$ cat config.mk
export PLATFORM = asap7
export DESIGN_NAME = pipe_adder_flat
export DESIGN_NICKNAME = d
export VERILOG_FILES = /design/src/rtl/pipe_adder_pkg.sv /design/src/rtl/pipe_adder_if.sv /design/src/rtl/pipe_adder_stage.sv /design/src/rtl/pipe_adder.sv /design/src/flat_wrapper.sv
export SDC_FILE = /design/constraint.sdc
export NUM_CORES = 1
export LEC_CHECK = 0
export BUFFER_PORTS_ARGS = -buffer_cell BUFx2_ASAP7_75t_R
export CORE_MARGIN = 1.2
export CORE_UTILIZATION = 55
export CORNER = TC
export CTS_BUF_LIST = BUFx2_ASAP7_75t_R BUFx4_ASAP7_75t_R BUFx8_ASAP7_75t_R
export CTS_CLUSTER_DIAMETER = 15
export CTS_CLUSTER_SIZE = 8
export DETAILED_ROUTE_END_ITERATION = 7
export PLACE_DENSITY = 0.81
export SETUP_SLACK_MARGIN = 40.0
export SLEW_MARGIN = 20
export SYNTH_ARGS = -nofsm -noshare
export SYNTH_HDL_FRONTEND = slang
export SYNTH_SLANG_ARGS = --single-unit
$ cat constraint.sdc
# times in ps, capacitances in fF
create_clock -name clk -period 560 [get_ports clk]
set_input_delay 28 -clock clk [delete_from_list [all_inputs] [get_ports clk]]
set_output_delay 28 -clock clk [all_outputs]
set_load 0.5 [all_outputs]
$ cat src/rtl/pipe_adder_pkg.sv
// +--------------------------------------------------------------------------+
// | pipe_adder_pkg : shared mode encoding for the pipelined adder/subtractor |
// | Revision 1.0                                                             |
// +--------------------------------------------------------------------------+
`default_nettype none

package pipe_adder_pkg;

   typedef enum logic {
      MODE_ADD = 1'b0,
      MODE_SUB = 1'b1
   } mode_e;

endpackage : pipe_adder_pkg

`default_nettype wire

$ cat src/rtl/pipe_adder_if.sv
// +--------------------------------------------------------------------------+
// | pipe_adder_if : operand/result handshake bundle of pipe_adder            |
// | Revision 1.0                                                             |
// +--------------------------------------------------------------------------+
`default_nettype none

interface pipe_adder_if #(
   parameter int DATA_WIDTH = 8
) ();
   import pipe_adder_pkg::*;

   logic                  in_valid;
   logic                  in_ready;
   mode_e                 mode;
   logic [DATA_WIDTH-1:0] a;
   logic [DATA_WIDTH-1:0] b;
   logic                  out_valid;
   logic                  out_ready;
   logic [DATA_WIDTH-1:0] result;
   logic                  carry_out;
   logic                  overflow;

   modport master (
      output in_valid, mode, a, b, out_ready,
      input  in_ready, out_valid, result, carry_out, overflow
   );

   modport slave (
      input  in_valid, mode, a, b, out_ready,
      output in_ready, out_valid, result, carry_out, overflow
   );

endinterface : pipe_adder_if

`default_nettype wire

$ cat src/rtl/pipe_adder_stage.sv
// +--------------------------------------------------------------------------+
// | pipe_adder_stage : one SEG-bit carry segment plus its pipeline register  |
// | Revision 1.0                                                             |
// +--------------------------------------------------------------------------+
`default_nettype none

module pipe_adder_stage #(
   parameter int DATA_WIDTH = 8,
   parameter int SEG        = 4,
   parameter int IDX        = 0
) (
   input  wire logic                  clk,
   input  wire logic                  rst_n,
   input  wire logic                  up_valid,
   output logic                       up_ready,
   input  wire logic [DATA_WIDTH-1:0] up_a,
   input  wire logic [DATA_WIDTH-1:0] up_b,
   input  wire logic [DATA_WIDTH-1:0] up_sum,
   input  wire logic                  up_carry,
   output logic                       down_valid,
   input  wire logic                  down_ready,
   output logic [DATA_WIDTH-1:0]      down_a,
   output logic [DATA_WIDTH-1:0]      down_b,
   output logic [DATA_WIDTH-1:0]      down_sum,
   output logic                       down_carry
);

   localparam int LSB = IDX * SEG;

   logic                  valid_q, valid_d;
   logic [DATA_WIDTH-1:0] a_q, a_d;
   logic [DATA_WIDTH-1:0] b_q, b_d;
   logic [DATA_WIDTH-1:0] sum_q, sum_d;
   logic                  carry_q, carry_d;
   logic [SEG:0]          seg_sum;

   always_comb begin
      up_ready = !valid_q || down_ready;
      seg_sum  = {1'b0, up_a[LSB +: SEG]} + {1'b0, up_b[LSB +: SEG]}
               + {{SEG{1'b0}}, up_carry};
      valid_d  = valid_q;
      a_d      = a_q;
      b_d      = b_q;
      sum_d    = sum_q;
      carry_d  = carry_q;
      // Operands travel whole so the last stage can recover the MSB carry-in.
      if (up_ready) begin
         valid_d              = up_valid;
         a_d                  = up_a;
         b_d                  = up_b;
         sum_d                = up_sum;
         sum_d[LSB +: SEG]    = seg_sum[SEG-1:0];
         carry_d              = seg_sum[SEG];
      end
   end

   always_ff @(posedge clk) begin
      if (!rst_n) begin
         valid_q <= 1'b0;
      end else begin
         valid_q <= valid_d;
      end
   end

   always_ff @(posedge clk) begin
      a_q     <= a_d;
      b_q     <= b_d;
      sum_q   <= sum_d;
      carry_q <= carry_d;
   end

   assign down_valid = valid_q;
   assign down_a     = a_q;
   assign down_b     = b_q;
   assign down_sum   = sum_q;
   assign down_carry = carry_q;

endmodule : pipe_adder_stage

`default_nettype wire

$ cat src/rtl/pipe_adder.sv
// +--------------------------------------------------------------------------+
// | pipe_adder : STAGES-deep segmented adder/subtractor with valid/ready     |
// | Revision 1.0                                                             |
// +--------------------------------------------------------------------------+
`default_nettype none

module pipe_adder
   import pipe_adder_pkg::*;
#(
   parameter int DATA_WIDTH = 8,
   parameter int STAGES     = 2
) (
   input  wire logic   clk,
   input  wire logic   rst_n,
   pipe_adder_if.slave bus
);

   localparam int SEG = DATA_WIDTH / STAGES;

   if (DATA_WIDTH < 2 || STAGES < 1 || (DATA_WIDTH % STAGES) != 0) begin : g_bad_params
      $error("pipe_adder: DATA_WIDTH must be >= 2 and divisible by STAGES >= 1");
   end

   logic                  s_valid [STAGES+1];
   logic                  s_ready [STAGES+1];
   logic [DATA_WIDTH-1:0] s_a     [STAGES+1];
   logic [DATA_WIDTH-1:0] s_b     [STAGES+1];
   logic [DATA_WIDTH-1:0] s_sum   [STAGES+1];
   logic                  s_carry [STAGES+1];
   logic                  sub_op;
   logic                  msb_carry_in;
   logic                  unused_low_bits;

   // Subtraction is a + ~b + 1: invert b and seed the chain with carry 1.
   assign sub_op           = (bus.mode == MODE_SUB);
   assign s_valid[0]       = bus.in_valid;
   assign s_a[0]           = bus.a;
   assign s_b[0]           = sub_op ? ~bus.b : bus.b;
   assign s_sum[0]         = '0;
   assign s_carry[0]       = sub_op;
   assign s_ready[STAGES]  = bus.out_ready;

   for (genvar k = 0; k < STAGES; k++) begin : g_stage
      pipe_adder_stage #(
         .DATA_WIDTH (DATA_WIDTH),
         .SEG        (SEG),
         .IDX        (k)
      ) u_stage (
         .clk        (clk),
         .rst_n      (rst_n),
         .up_valid   (s_valid[k]),
         .up_ready   (s_ready[k]),
         .up_a       (s_a[k]),
         .up_b       (s_b[k]),
         .up_sum     (s_sum[k]),
         .up_carry   (s_carry[k]),
         .down_valid (s_valid[k+1]),
         .down_ready (s_ready[k+1]),
         .down_a     (s_a[k+1]),
         .down_b     (s_b[k+1]),
         .down_sum   (s_sum[k+1]),
         .down_carry (s_carry[k+1])
      );
   end

   assign msb_carry_in    = s_a[STAGES][DATA_WIDTH-1] ^ s_b[STAGES][DATA_WIDTH-1]
                          ^ s_sum[STAGES][DATA_WIDTH-1];
   assign unused_low_bits = ^{s_a[STAGES][DATA_WIDTH-2:0], s_b[STAGES][DATA_WIDTH-2:0]};

   assign bus.in_ready  = rst_n & s_ready[0];
   assign bus.out_valid = s_valid[STAGES];
   assign bus.result    = s_valid[STAGES] ? s_sum[STAGES] : '0;
   assign bus.carry_out = s_valid[STAGES] & s_carry[STAGES];
   assign bus.overflow  = s_valid[STAGES] & (msb_carry_in ^ s_carry[STAGES]);

`ifdef FORMAL
   logic [DATA_WIDTH:0] ref_q [STAGES];

   always_ff @(posedge clk) begin
      if (s_ready[0]) begin
         ref_q[0] <= sub_op ? ({1'b0, bus.a} + {1'b0, ~bus.b} + 1'b1)
                            : ({1'b0, bus.a} + {1'b0, bus.b});
      end
      for (int k = 1; k < STAGES; k++) begin
         if (s_ready[k]) ref_q[k] <= ref_q[k-1];
      end
   end

   a_stall_stable: assert property (@(posedge clk) disable iff (!rst_n)
      bus.out_valid && !bus.out_ready |=>
         $stable(bus.result) && $stable(bus.carry_out) && $stable(bus.overflow));

   a_result_ref: assert property (@(posedge clk) disable iff (!rst_n)
      bus.out_valid |-> {bus.carry_out, bus.result} == ref_q[STAGES-1]);
`endif

endmodule : pipe_adder

`default_nettype wire

$ cat src/flat_wrapper.sv
// flat-port wrapper written by rule: the top's interface ports become plain ports
module pipe_adder_flat import pipe_adder_pkg::*;
#(
   parameter int DATA_WIDTH = 8,
   parameter int STAGES     = 2
)
  (clk, rst_n, bus_in_valid, bus_mode, bus_a, bus_b, bus_out_ready, bus_in_ready, bus_out_valid, bus_result, bus_carry_out, bus_overflow);
  pipe_adder_if #(.DATA_WIDTH(DATA_WIDTH)) bus_i ();
  input  wire logic clk;
  input  wire logic rst_n;
  input wire logic [$bits(bus_i.in_valid)-1:0] bus_in_valid;
  input wire logic [$bits(bus_i.mode)-1:0] bus_mode;
  input wire logic [$bits(bus_i.a)-1:0] bus_a;
  input wire logic [$bits(bus_i.b)-1:0] bus_b;
  input wire logic [$bits(bus_i.out_ready)-1:0] bus_out_ready;
  output wire logic [$bits(bus_i.in_ready)-1:0] bus_in_ready;
  output wire logic [$bits(bus_i.out_valid)-1:0] bus_out_valid;
  output wire logic [$bits(bus_i.result)-1:0] bus_result;
  output wire logic [$bits(bus_i.carry_out)-1:0] bus_carry_out;
  output wire logic [$bits(bus_i.overflow)-1:0] bus_overflow;
  assign bus_i.in_valid = bus_in_valid;
  assign bus_i.mode = bus_mode;
  assign bus_i.a = bus_a;
  assign bus_i.b = bus_b;
  assign bus_i.out_ready = bus_out_ready;
  assign bus_in_ready = bus_i.in_ready;
  assign bus_out_valid = bus_i.out_valid;
  assign bus_result = bus_i.result;
  assign bus_carry_out = bus_i.carry_out;
  assign bus_overflow = bus_i.overflow;
  pipe_adder #(.DATA_WIDTH(DATA_WIDTH), .STAGES(STAGES)) u_core (.clk(clk), .rst_n(rst_n), .bus(bus_i));
endmodule
* Yosys cells after proc, flatten, opt, wreduce, memory -nomap -nowiden
Index checks and enable logic that the tools add are counted.
** Storage, ports and cells
- Bits in registers :: 48
- Output and inout bits :: 12
- Word-level logic and storage cells :: 27
** Operators by class
- Bitwise logic cells :: 7
- Multiplexer cells :: 2
- $add $sub $neg :: 4
- Reduce and logical (&&, ||, !) cells :: 4
** Operator list (number)
- 2-to-1 mux 8 bit :: 2
- adder 4 x 4 -> 5 bit :: 2
- adder 5 x 1 -> 5 bit :: 2
- NOT 8 bit :: 1
- bitwise AND 1 bit :: 3
- bitwise XOR 1 bit :: 3
- zero test 1 bit :: 2
- logical OR 1 bit :: 2

* Logic depth before layout (Yosys ltp)
Gate-level depths: netlist of run 1.
- Depth in word-level cells :: 4
- Depth in mapped cells :: 8
- Depth with buffers taken out :: 7

* Cells and area by module
From an unflattened synthesis of run 1, not the netlist that was laid out.
** Unflattened totals
- Cells, all modules :: 275
- Area, all modules :: 34.744 sq um
** Modules (own cells, without submodules)
- pipe_adder_stage (u_core.g_stage[0].u_stage) :: cells an instance 124, times used 1, area an instance 15.878 sq um
- pipe_adder_stage (u_core.g_stage[1].u_stage) :: cells an instance 126, times used 1, area an instance 15.834 sq um
- pipe_adder :: cells an instance 25, times used 1, area an instance 3.033 sq um

* Worst setup path before layout of run 1
No wires, ideal clock.
- Path type :: register -> register
- Start point :: register u_core.g_stage[0].u_stage.a_q[4]
- End point :: register u_core.g_stage[1].u_stage.sum_q[7]
- Setup time :: 21.1 ps
- Path slack :: 303.8 ps
- Cell stages (with the launch flop) :: 8
- Period minus slack after synthesis :: 256.2 ps
- Arrival time :: 235.1 ps
- Buffers on the path :: 0
- Cells stage by stage :: DFFHQNx1 > INVx1 > FAx1 > MAJx2 > MAJx2 > INVx1 > FAx1 > AOI21x1
** On the way
- Word-level cells in the longest chain between the ends :: 2
** Ends and longest elaborated chain
- start, declared :: line pipe_adder_stage.sv:31 : logic [DATA_WIDTH-1:0] a_q, a_d;
- start signal, assigned :: line pipe_adder_stage.sv:66 : a_q <= a_d;
- adder 4 x 4 -> 5 bit :: line pipe_adder_stage.sv:39 : seg_sum = {1'b0, up_a[LSB +: SEG]} + {1'b0, up_b[LSB +: SEG]}
- adder 5 x 1 -> 5 bit :: line pipe_adder_stage.sv:40 : + {{SEG{1'b0}}, up_carry};
- end signal, assigned :: line pipe_adder_stage.sv:68 : sum_q <= sum_d;
- end, declared :: line pipe_adder_stage.sv:33 : logic [DATA_WIDTH-1:0] sum_q, sum_d;
Every way passes these cells.
A chain may end at the register's enable or synchronous reset.

* Worst setup path after layout of run 1
- Start point :: register u_core.g_stage[1].u_stage.valid_q
- End point :: output port bus_in_ready
** On the way
- Word-level cells in the longest chain between the ends :: 4
** Ends and longest elaborated chain
- start, declared :: line pipe_adder_stage.sv:30 : logic valid_q, valid_d;
- start signal, assigned :: line pipe_adder_stage.sv:61 : valid_q <= valid_d;
- zero test 1 bit :: line pipe_adder_stage.sv:38 : up_ready = !valid_q || down_ready;
- logical OR 1 bit (2 in a row) :: line pipe_adder_stage.sv:38
- bitwise AND 1 bit :: line pipe_adder.sv:70 : assign bus.in_ready = rst_n & s_ready[0];
- end, declared :: line flat_wrapper.sv:16 : output wire logic [$bits(bus_i.in_ready)-1:0] bus_in_ready;
Every way passes these cells.

==> results of run 1 <==
[where the power goes]
group          internal (µW)  switching [µW]  leakage, µW
clock network           6.35            16.7     0.000281
registers               68.6            8.35      0.00597
logic                   25.7            15.6       0.0122
[per-stage QoR]
step	cell area (µm²)	hold slack [ps]	cells	setup slack [ps]	power (µW)
floorplan	20.3	31.1	149	304	113
global placement	23.2	52.9	216	246	120
detailed placement	23.2	53.4	216	244	121
CTS	23.9	3.85	226	178	142
global route	23.9	1.97	226	163	146
finish	23.9	3.78	226	179	141
[synthesized netlist by cell type]
cell type	count
MAJx2	4
XNOR2x2	7
OR2x2	1
AO31x2	1
AO32x1	1
XOR2x2	9
NOR2x1	22
INVx1	14
NAND3x1	1
AO221x1	1
AND2x2	12
AOI21x1	6
BUFx2	6
OA21x2	6
NAND2x1	7
OR3x1	1
OAI21x1	1
XNOR2x1	1
BUFx12f	1
DFFHQNx1	26
AO21x1	17
FAx1	4
[logic make-up (layout without fill, tap and decap cells)]
group,count (synthesis),in the layout,synth area share [%]
adders and majority gates,8,8,6.60
xor gates and xnor gates,17,17,13.5
DFF,26,26,37.3
buffers and inverters,21,56,6.46
AOI/OAI and AO/OA,33,33,16.8
and+or+nand+nor,44,44,19.3
[state kept, by name, indices dropped and copies added (netlist names)]
register	count
u_core.g_stage.u_stage.down_sum	12
u_core.g_stage.u_stage.down_carry	2
u_core.g_stage.u_stage.down_a	5
u_core.g_stage.u_stage.down_valid	2
u_core.g_stage.u_stage.down_b	5
[area by class of cell]
type / count / share of cell area (%)
clock buffers: 3 / 0.915
clock inverters: 1 / 0.305
inverters: 14 / 2.56
multi-input cells: 102 / 47.8
flip-flops and latches: 26 / 31.7
well taps: 42 / 5.13
repair buffers: 38 / 11.6
[worst register-to-register path: cells and delay by family, from the launching register on]
| kind | cells | stage delay [ps] |
|---|---|---|
| compound gates | 1 | 26 |
| flops | 1 | 108 |
| simple gates | 2 | 154 |
[final timing paths]
kind | endpoint | slack (ps)
setup / recovery | bus_in_ready | 179
hold reg to reg | u_core.g_stage[1].u_stage.down_sum[0]$_DFFE_PP_ | 53
setup reg to reg | u_core.g_stage[0].u_stage.down_sum[1]$_DFFE_PP_ | 257
hold / removal | u_core.g_stage[1].u_stage.down_valid$_SDFFE_PN0P_ | 4
[layout by cell type (no fill, tap or decap)]
master,n
AND2x2,12
AO21x1,17
AO221x1,1
AO31x2,1
AO32x1,1
AOI21x1,6
BUFx2,41
DFFHQNx1,26
FAx1,4
INVx1,14
INVx3,1
MAJx2,4
NAND2x1,7
NAND3x1,1
NOR2x1,22
OA21x2,6
OAI21x1,1
OR2x2,1
OR3x1,1
XNOR2x1,1
XNOR2x2,7
XOR2x2,9
[layer usage]
metal  share of wire (%)  up-vias  GRT usage [%]
M1                     -      529              -
M2                    38      598           10.6
M3                    44       56           10.0
M4                    12       16           2.54
M5                   6.1        0           3.46
M6                     0        0              0
M7                     0        -              0
==> results.py, run 1 <==
metrics = {
    "run_status": {
        "run_status": "completed",
    },
    "clock_tree": {
        "cts-htree-levels": 1,
        "cts_max_path_buffers": 2,
        "cts_inserted_buffers": 3,
        "postCtsHoldBufs": 6,
        "clock-root-buffer": "BUFx2",
        "post_cts_resized": 0,
        "clk_latency_ps": 53,
        "cts_tree": "done",
        "path_clk_slew_ps": 47,
        "postCtsSetupBuffers": 0,
        "cts.sinks": 26,
    },
    "yosys": {
        "synth_seq_cells": 26,
        "syn_nets": 174,
        "synth_top_cell_area_share_pct": 37.3,
        "syn_area_per_cell_um2": 0.136,
        "netlist_instances": 149,
        "yosys.area.top_type": "DFFHQNx1",
        "synth_area_leaders": "DFFHQNx1 37%, NOR2x1 9.5%, AO21x1 7.3%, XOR2x2 7.1%, XNOR2x2 5.5%",
        "synth_seq_area_share_pct": 37.3,
        "synth_warnings": 1,
        "yosysUniqueCellTypes": 22,
        "syn_area_um2": 20.3,
    },
    "setup_path": {
        "critPathMaxStageDelay_ps": 117,
        "endpoint_kind": "primary output",
        "r2r-start": "u_core.g_stage[1].u_stage.down_valid$_SDFFE_PN0P_",
        "crit_required_ps": 532,
        "path_delay_family": "simple AND/OR/NAND/NOR gates",
        "arrival_ps": 353,
        "critical_path_cell_count": 3,
        "r2r_cells": 3,
        "startpoint_type": "flip-flop",
        "critPathBufInv": 1,
        "crit_chain": "OR3x1 -> AND2x2 -> BUFx2",
        "path_max_fanout": 25,
        "critical_path_class": "flip-flop to primary output",
        "crit_slowest_cell": "OR3x1",
        "worstSetupStartpoint": "u_core.g_stage[1].u_stage.down_valid$_SDFFE_PN0P_",
    },
    "floorplan": {
        "die_w_um": 8.48,
        "die_y_um": 8.48,
        "io_pins": 33,
        "die_area_um2": 71.8,
        "initial_core_util_pct": 59.8,
        "row_count": 21,
        "core_um2": 34.0,
    },
    "global_route": {
        "grt_pass1_vias": 1250,
        "overflow": 0,
        "grtUsageTotal_pct": 5.35,
        "grt_pass1_wl_um": 486,
        "grt_max_degree": 26,
    },
    "place": {
        "hpwl_um": 234,
        "portBuffers": 32,
        "place_congestion": 0.488,
    },
    "detailed_routing": {
        "post_drt_wl_per_cell_um": 1.23,
        "route.detailed.drc": 0,
        "wl_um": 278,
        "routed_via_density": 5.31,
        "wl_m2_um": 106,
        "wl_m4_um": 33,
        "drt_iter0_drc": 4,
        "drtPass1Iterations": 2,
        "wl_m3_um": 121,
        "vias": 1199,
        "antenna_left": 0,
    },
    "job": {
        "cap_violations": 0,
    },
    "sta": {
        "skew_ps": 6.70,
        "hold_violations": 0,
        "min_period_ps": 381,
        "finalMaxSlewViolations": 0,
        "slew_headroom_pct": 36.4,
        "setup_tns_ps": 0,
        "max_freq_mhz": 2630,
        "rsz0062_at_grt": "false",
        "fin_crit_sh_pct": 68.0,
        "tightest_slew_ps": 203,
        "setup_violations": 0,
    },
    "hold_path": {
        "min_path_type": "input port to flip-flop",
        "whs_path_depth": 3,
        "min-delay-start": "rst_n",
    },
    "final_layout": {
        "n_antenna_cell": 0,
        "seq_area_um2": 7.58,
        "drive_gt1_share_pct": 44.6,
        "syn_to_final_growth_pct": 17.7,
        "multi_input_area_um2": 11.4,
        "finalCoreUtilization_pct": 70.3,
        "nets": 210,
        "fill_cells": 184,
    },
    "power": {
        "ir_drop_mv": 1.74,
        "power.density_nw_per_um2": 5920,
        "p_leak_uw": 0.0185,
    },
}
Power figures use the tool's default switching activity.
==> inputs of run 2 (changes only) <==
- clock period: 560 -> 360 ps (I/O delays scaled with it)
==> run 2 against run 1 <==
Highest routed layer unchanged. Utilization rose by 1.8 points. Setup slack got worse by 100 ps. Clock power rose by 52%. Largest power group unchanged. Die area did not move. Combinational power rose by 62%. Routed wire length rose by 8.6%. Non-clock buffer count rose by 8. Hold slack got worse by 0.63 ps. Final cell count rose by 3.5%. Global-route usage rose by 0.15 points. Clock skew fell by 0.85 ps. First-iteration DRC count rose to 5.8 times the previous value.
==> results.py, run 2 (synthesis results as in run 1) <==
metrics = {
    "floorplan": {
        "row_count": 21,
        "die_area_um2": 71.8,
        "die_w_um": 8.48,
        "initial_core_util_pct": 59.8,
        "io_pins": 33,
        "core_um2": 34.0,
        "die_y_um": 8.48,
    },
    "global_route": {
        "overflow": 0,
        "grt_max_degree": 20,
        "grt_pass1_vias": 1282,
        "grt_pass1_wl_um": 513,
        "grtUsageTotal_pct": 5.50,
    },
    "detailed_routing": {
        "wl_m3_um": 135,
        "post_drt_wl_per_cell_um": 1.29,
        "antenna_left": 0,
        "routed_via_density": 5.34,
        "drtPass1Iterations": 3,
        "wl_m4_um": 30,
        "vias": 1249,
        "wl_um": 302,
        "wl_m2_um": 120,
        "drt_iter0_drc": 23,
        "route.detailed.drc": 0,
    },
    "setup_path": {
        "critical_path_class": "flip-flop to primary output",
        "crit_chain": "OR3x1 -> AND2x2 -> BUFx2",
        "crit_required_ps": 342,
        "crit_slowest_cell": "OR3x1",
        "startpoint_type": "flip-flop",
        "critPathBufInv": 1,
        "arrival_ps": 263,
        "path_max_fanout": 19,
        "critPathMaxStageDelay_ps": 84,
        "path_delay_family": "simple AND/OR/NAND/NOR gates",
        "endpoint_kind": "primary output",
    },
    "clock_tree": {
        "cts-htree-levels": 1,
        "cts_max_path_buffers": 2,
        "path_clk_slew_ps": 45,
        "clock-root-buffer": "BUFx2",
        "cts_inserted_buffers": 3,
        "cts.sinks": 26,
        "clk_latency_ps": 51,
        "cts_tree": "done",
    },
    "sta": {
        "fin_crit_sh_pct": 78.0,
        "finalMaxSlewViolations": 0,
        "setup_tns_ps": 0,
        "max_freq_mhz": 3560,
        "tightest_slew_ps": 153,
        "rsz0062_at_grt": "false",
        "hold_violations": 0,
        "slew_headroom_pct": 52.0,
        "min_period_ps": 281,
        "setup_violations": 0,
        "skew_ps": 5.85,
    },
    "job": {
        "cap_violations": 0,
    },
    "power": {
        "p_leak_uw": 0.0192,
        "fin_total_pwr_uw": 221,
        "power.density_nw_per_um2": 9010,
        "ir_drop_mv": 2.87,
    },
    "run_status": {
        "run_status": "completed",
    },
    "hold_path": {
        "min_path_type": "input port to flip-flop",
    },
    "final_layout": {
        "n_antenna_cell": 0,
        "final_common_cell": "BUFx2",
        "largest_register_ffs": 12,
        "layout_common_cells": "47 x BUFx2, 26 x DFFHQNx1, 22 x NOR2x1",
        "syn_to_final_growth_pct": 20.7,
        "fill_cells": 170,
        "nets": 218,
        "drive_gt1_share_pct": 46.9,
    },
    "place": {
        "hpwl_um": 240,
        "portBuffers": 32,
        "place_congestion": 0.486,
    },
}
## run 2: cell count changes in the layout (fill, tap and decap cells not counted)
cell and delta:
BUFx2 +6, BUFx3 +2
## run 2: layout make-up
class	instances	area (µm²)	area share, %
clock inverter	1	0.0729	0.297
clock buffer	3	0.219	0.892
tap	42	1.22	5.00
inverter	14	0.612	2.50
multi-input combinational	102	11.4	46.6
timing repair buffer	46	3.38	13.8
sequential	26	7.58	30.9
## run 2: power by group
group          internal, µW  switching, µW  leakage, µW  total [µW]
logic                  41.1           25.6       0.0130        66.7
registers               107           12.2      0.00597         119
clock network          9.89           25.2     0.000281        35.1
total                   158           63.0       0.0192         221
## run 2: worst register-to-register path, stage by stage, from the launching register on
cell	delay (ps)
DFFHQNx1	64
INVx1	20
FAx1	31
MAJx2	37
MAJx2	27
INVx1	12
FAx1	50
AOI21x1	16
## run 2: routing by layer
layer  vias up  share of wire, %  track usage (%)
M4          10               9.9             2.07
M6           0                 0                0
M5           0               5.0             2.96
M3          55                45             10.3
M7           -                 0                0
M1         546                 -                -
M2         638                40             11.8
## run 2: final timing paths
check / start / end / cells after the start / slack, ps
max: u_core.g_stage[0].u_stage.down_valid$_SDFFE_PN0P_ / bus_in_ready / 3 / 79
min: bus_b[5] / u_core.g_stage[0].u_stage.down_b[5]$_DFFE_PP_ / 3 / 3
max reg2reg: u_core.g_stage[0].u_stage.down_a[4]$_DFFE_PP_ / u_core.g_stage[1].u_stage.down_sum[7]$_DFFE_PP_ / 7 / 91
min reg2reg: u_core.g_stage[0].u_stage.down_sum[0]$_DFFE_PP_ / u_core.g_stage[1].u_stage.down_sum[0]$_DFFE_PP_ / 1 / 53
## run 2: timing repair
item / CTS / global route
gates resized for setup: 0 / 0
endpoints found under the hold margin: 6 / 0
setup buffers: 0 / 0
hold buffers: 12 / 0
## run 2: per-stage QoR
step           worst slack (ps)  utilization [%]  cell area (µm²)  hold WS (ps)  instances
6_report                   79.1             72.1             24.5          3.15        234
5_1_grt                    66.7             72.1             24.5          1.17        234
4_1_cts                    76.9             72.1             24.5          2.63        234
3_5_place_dp               93.0             68.7             23.3          43.1        218
3_3_place_gp               99.8             68.7             23.3          42.8        218
2_1_floorplan               104                -             20.3          21.1        149
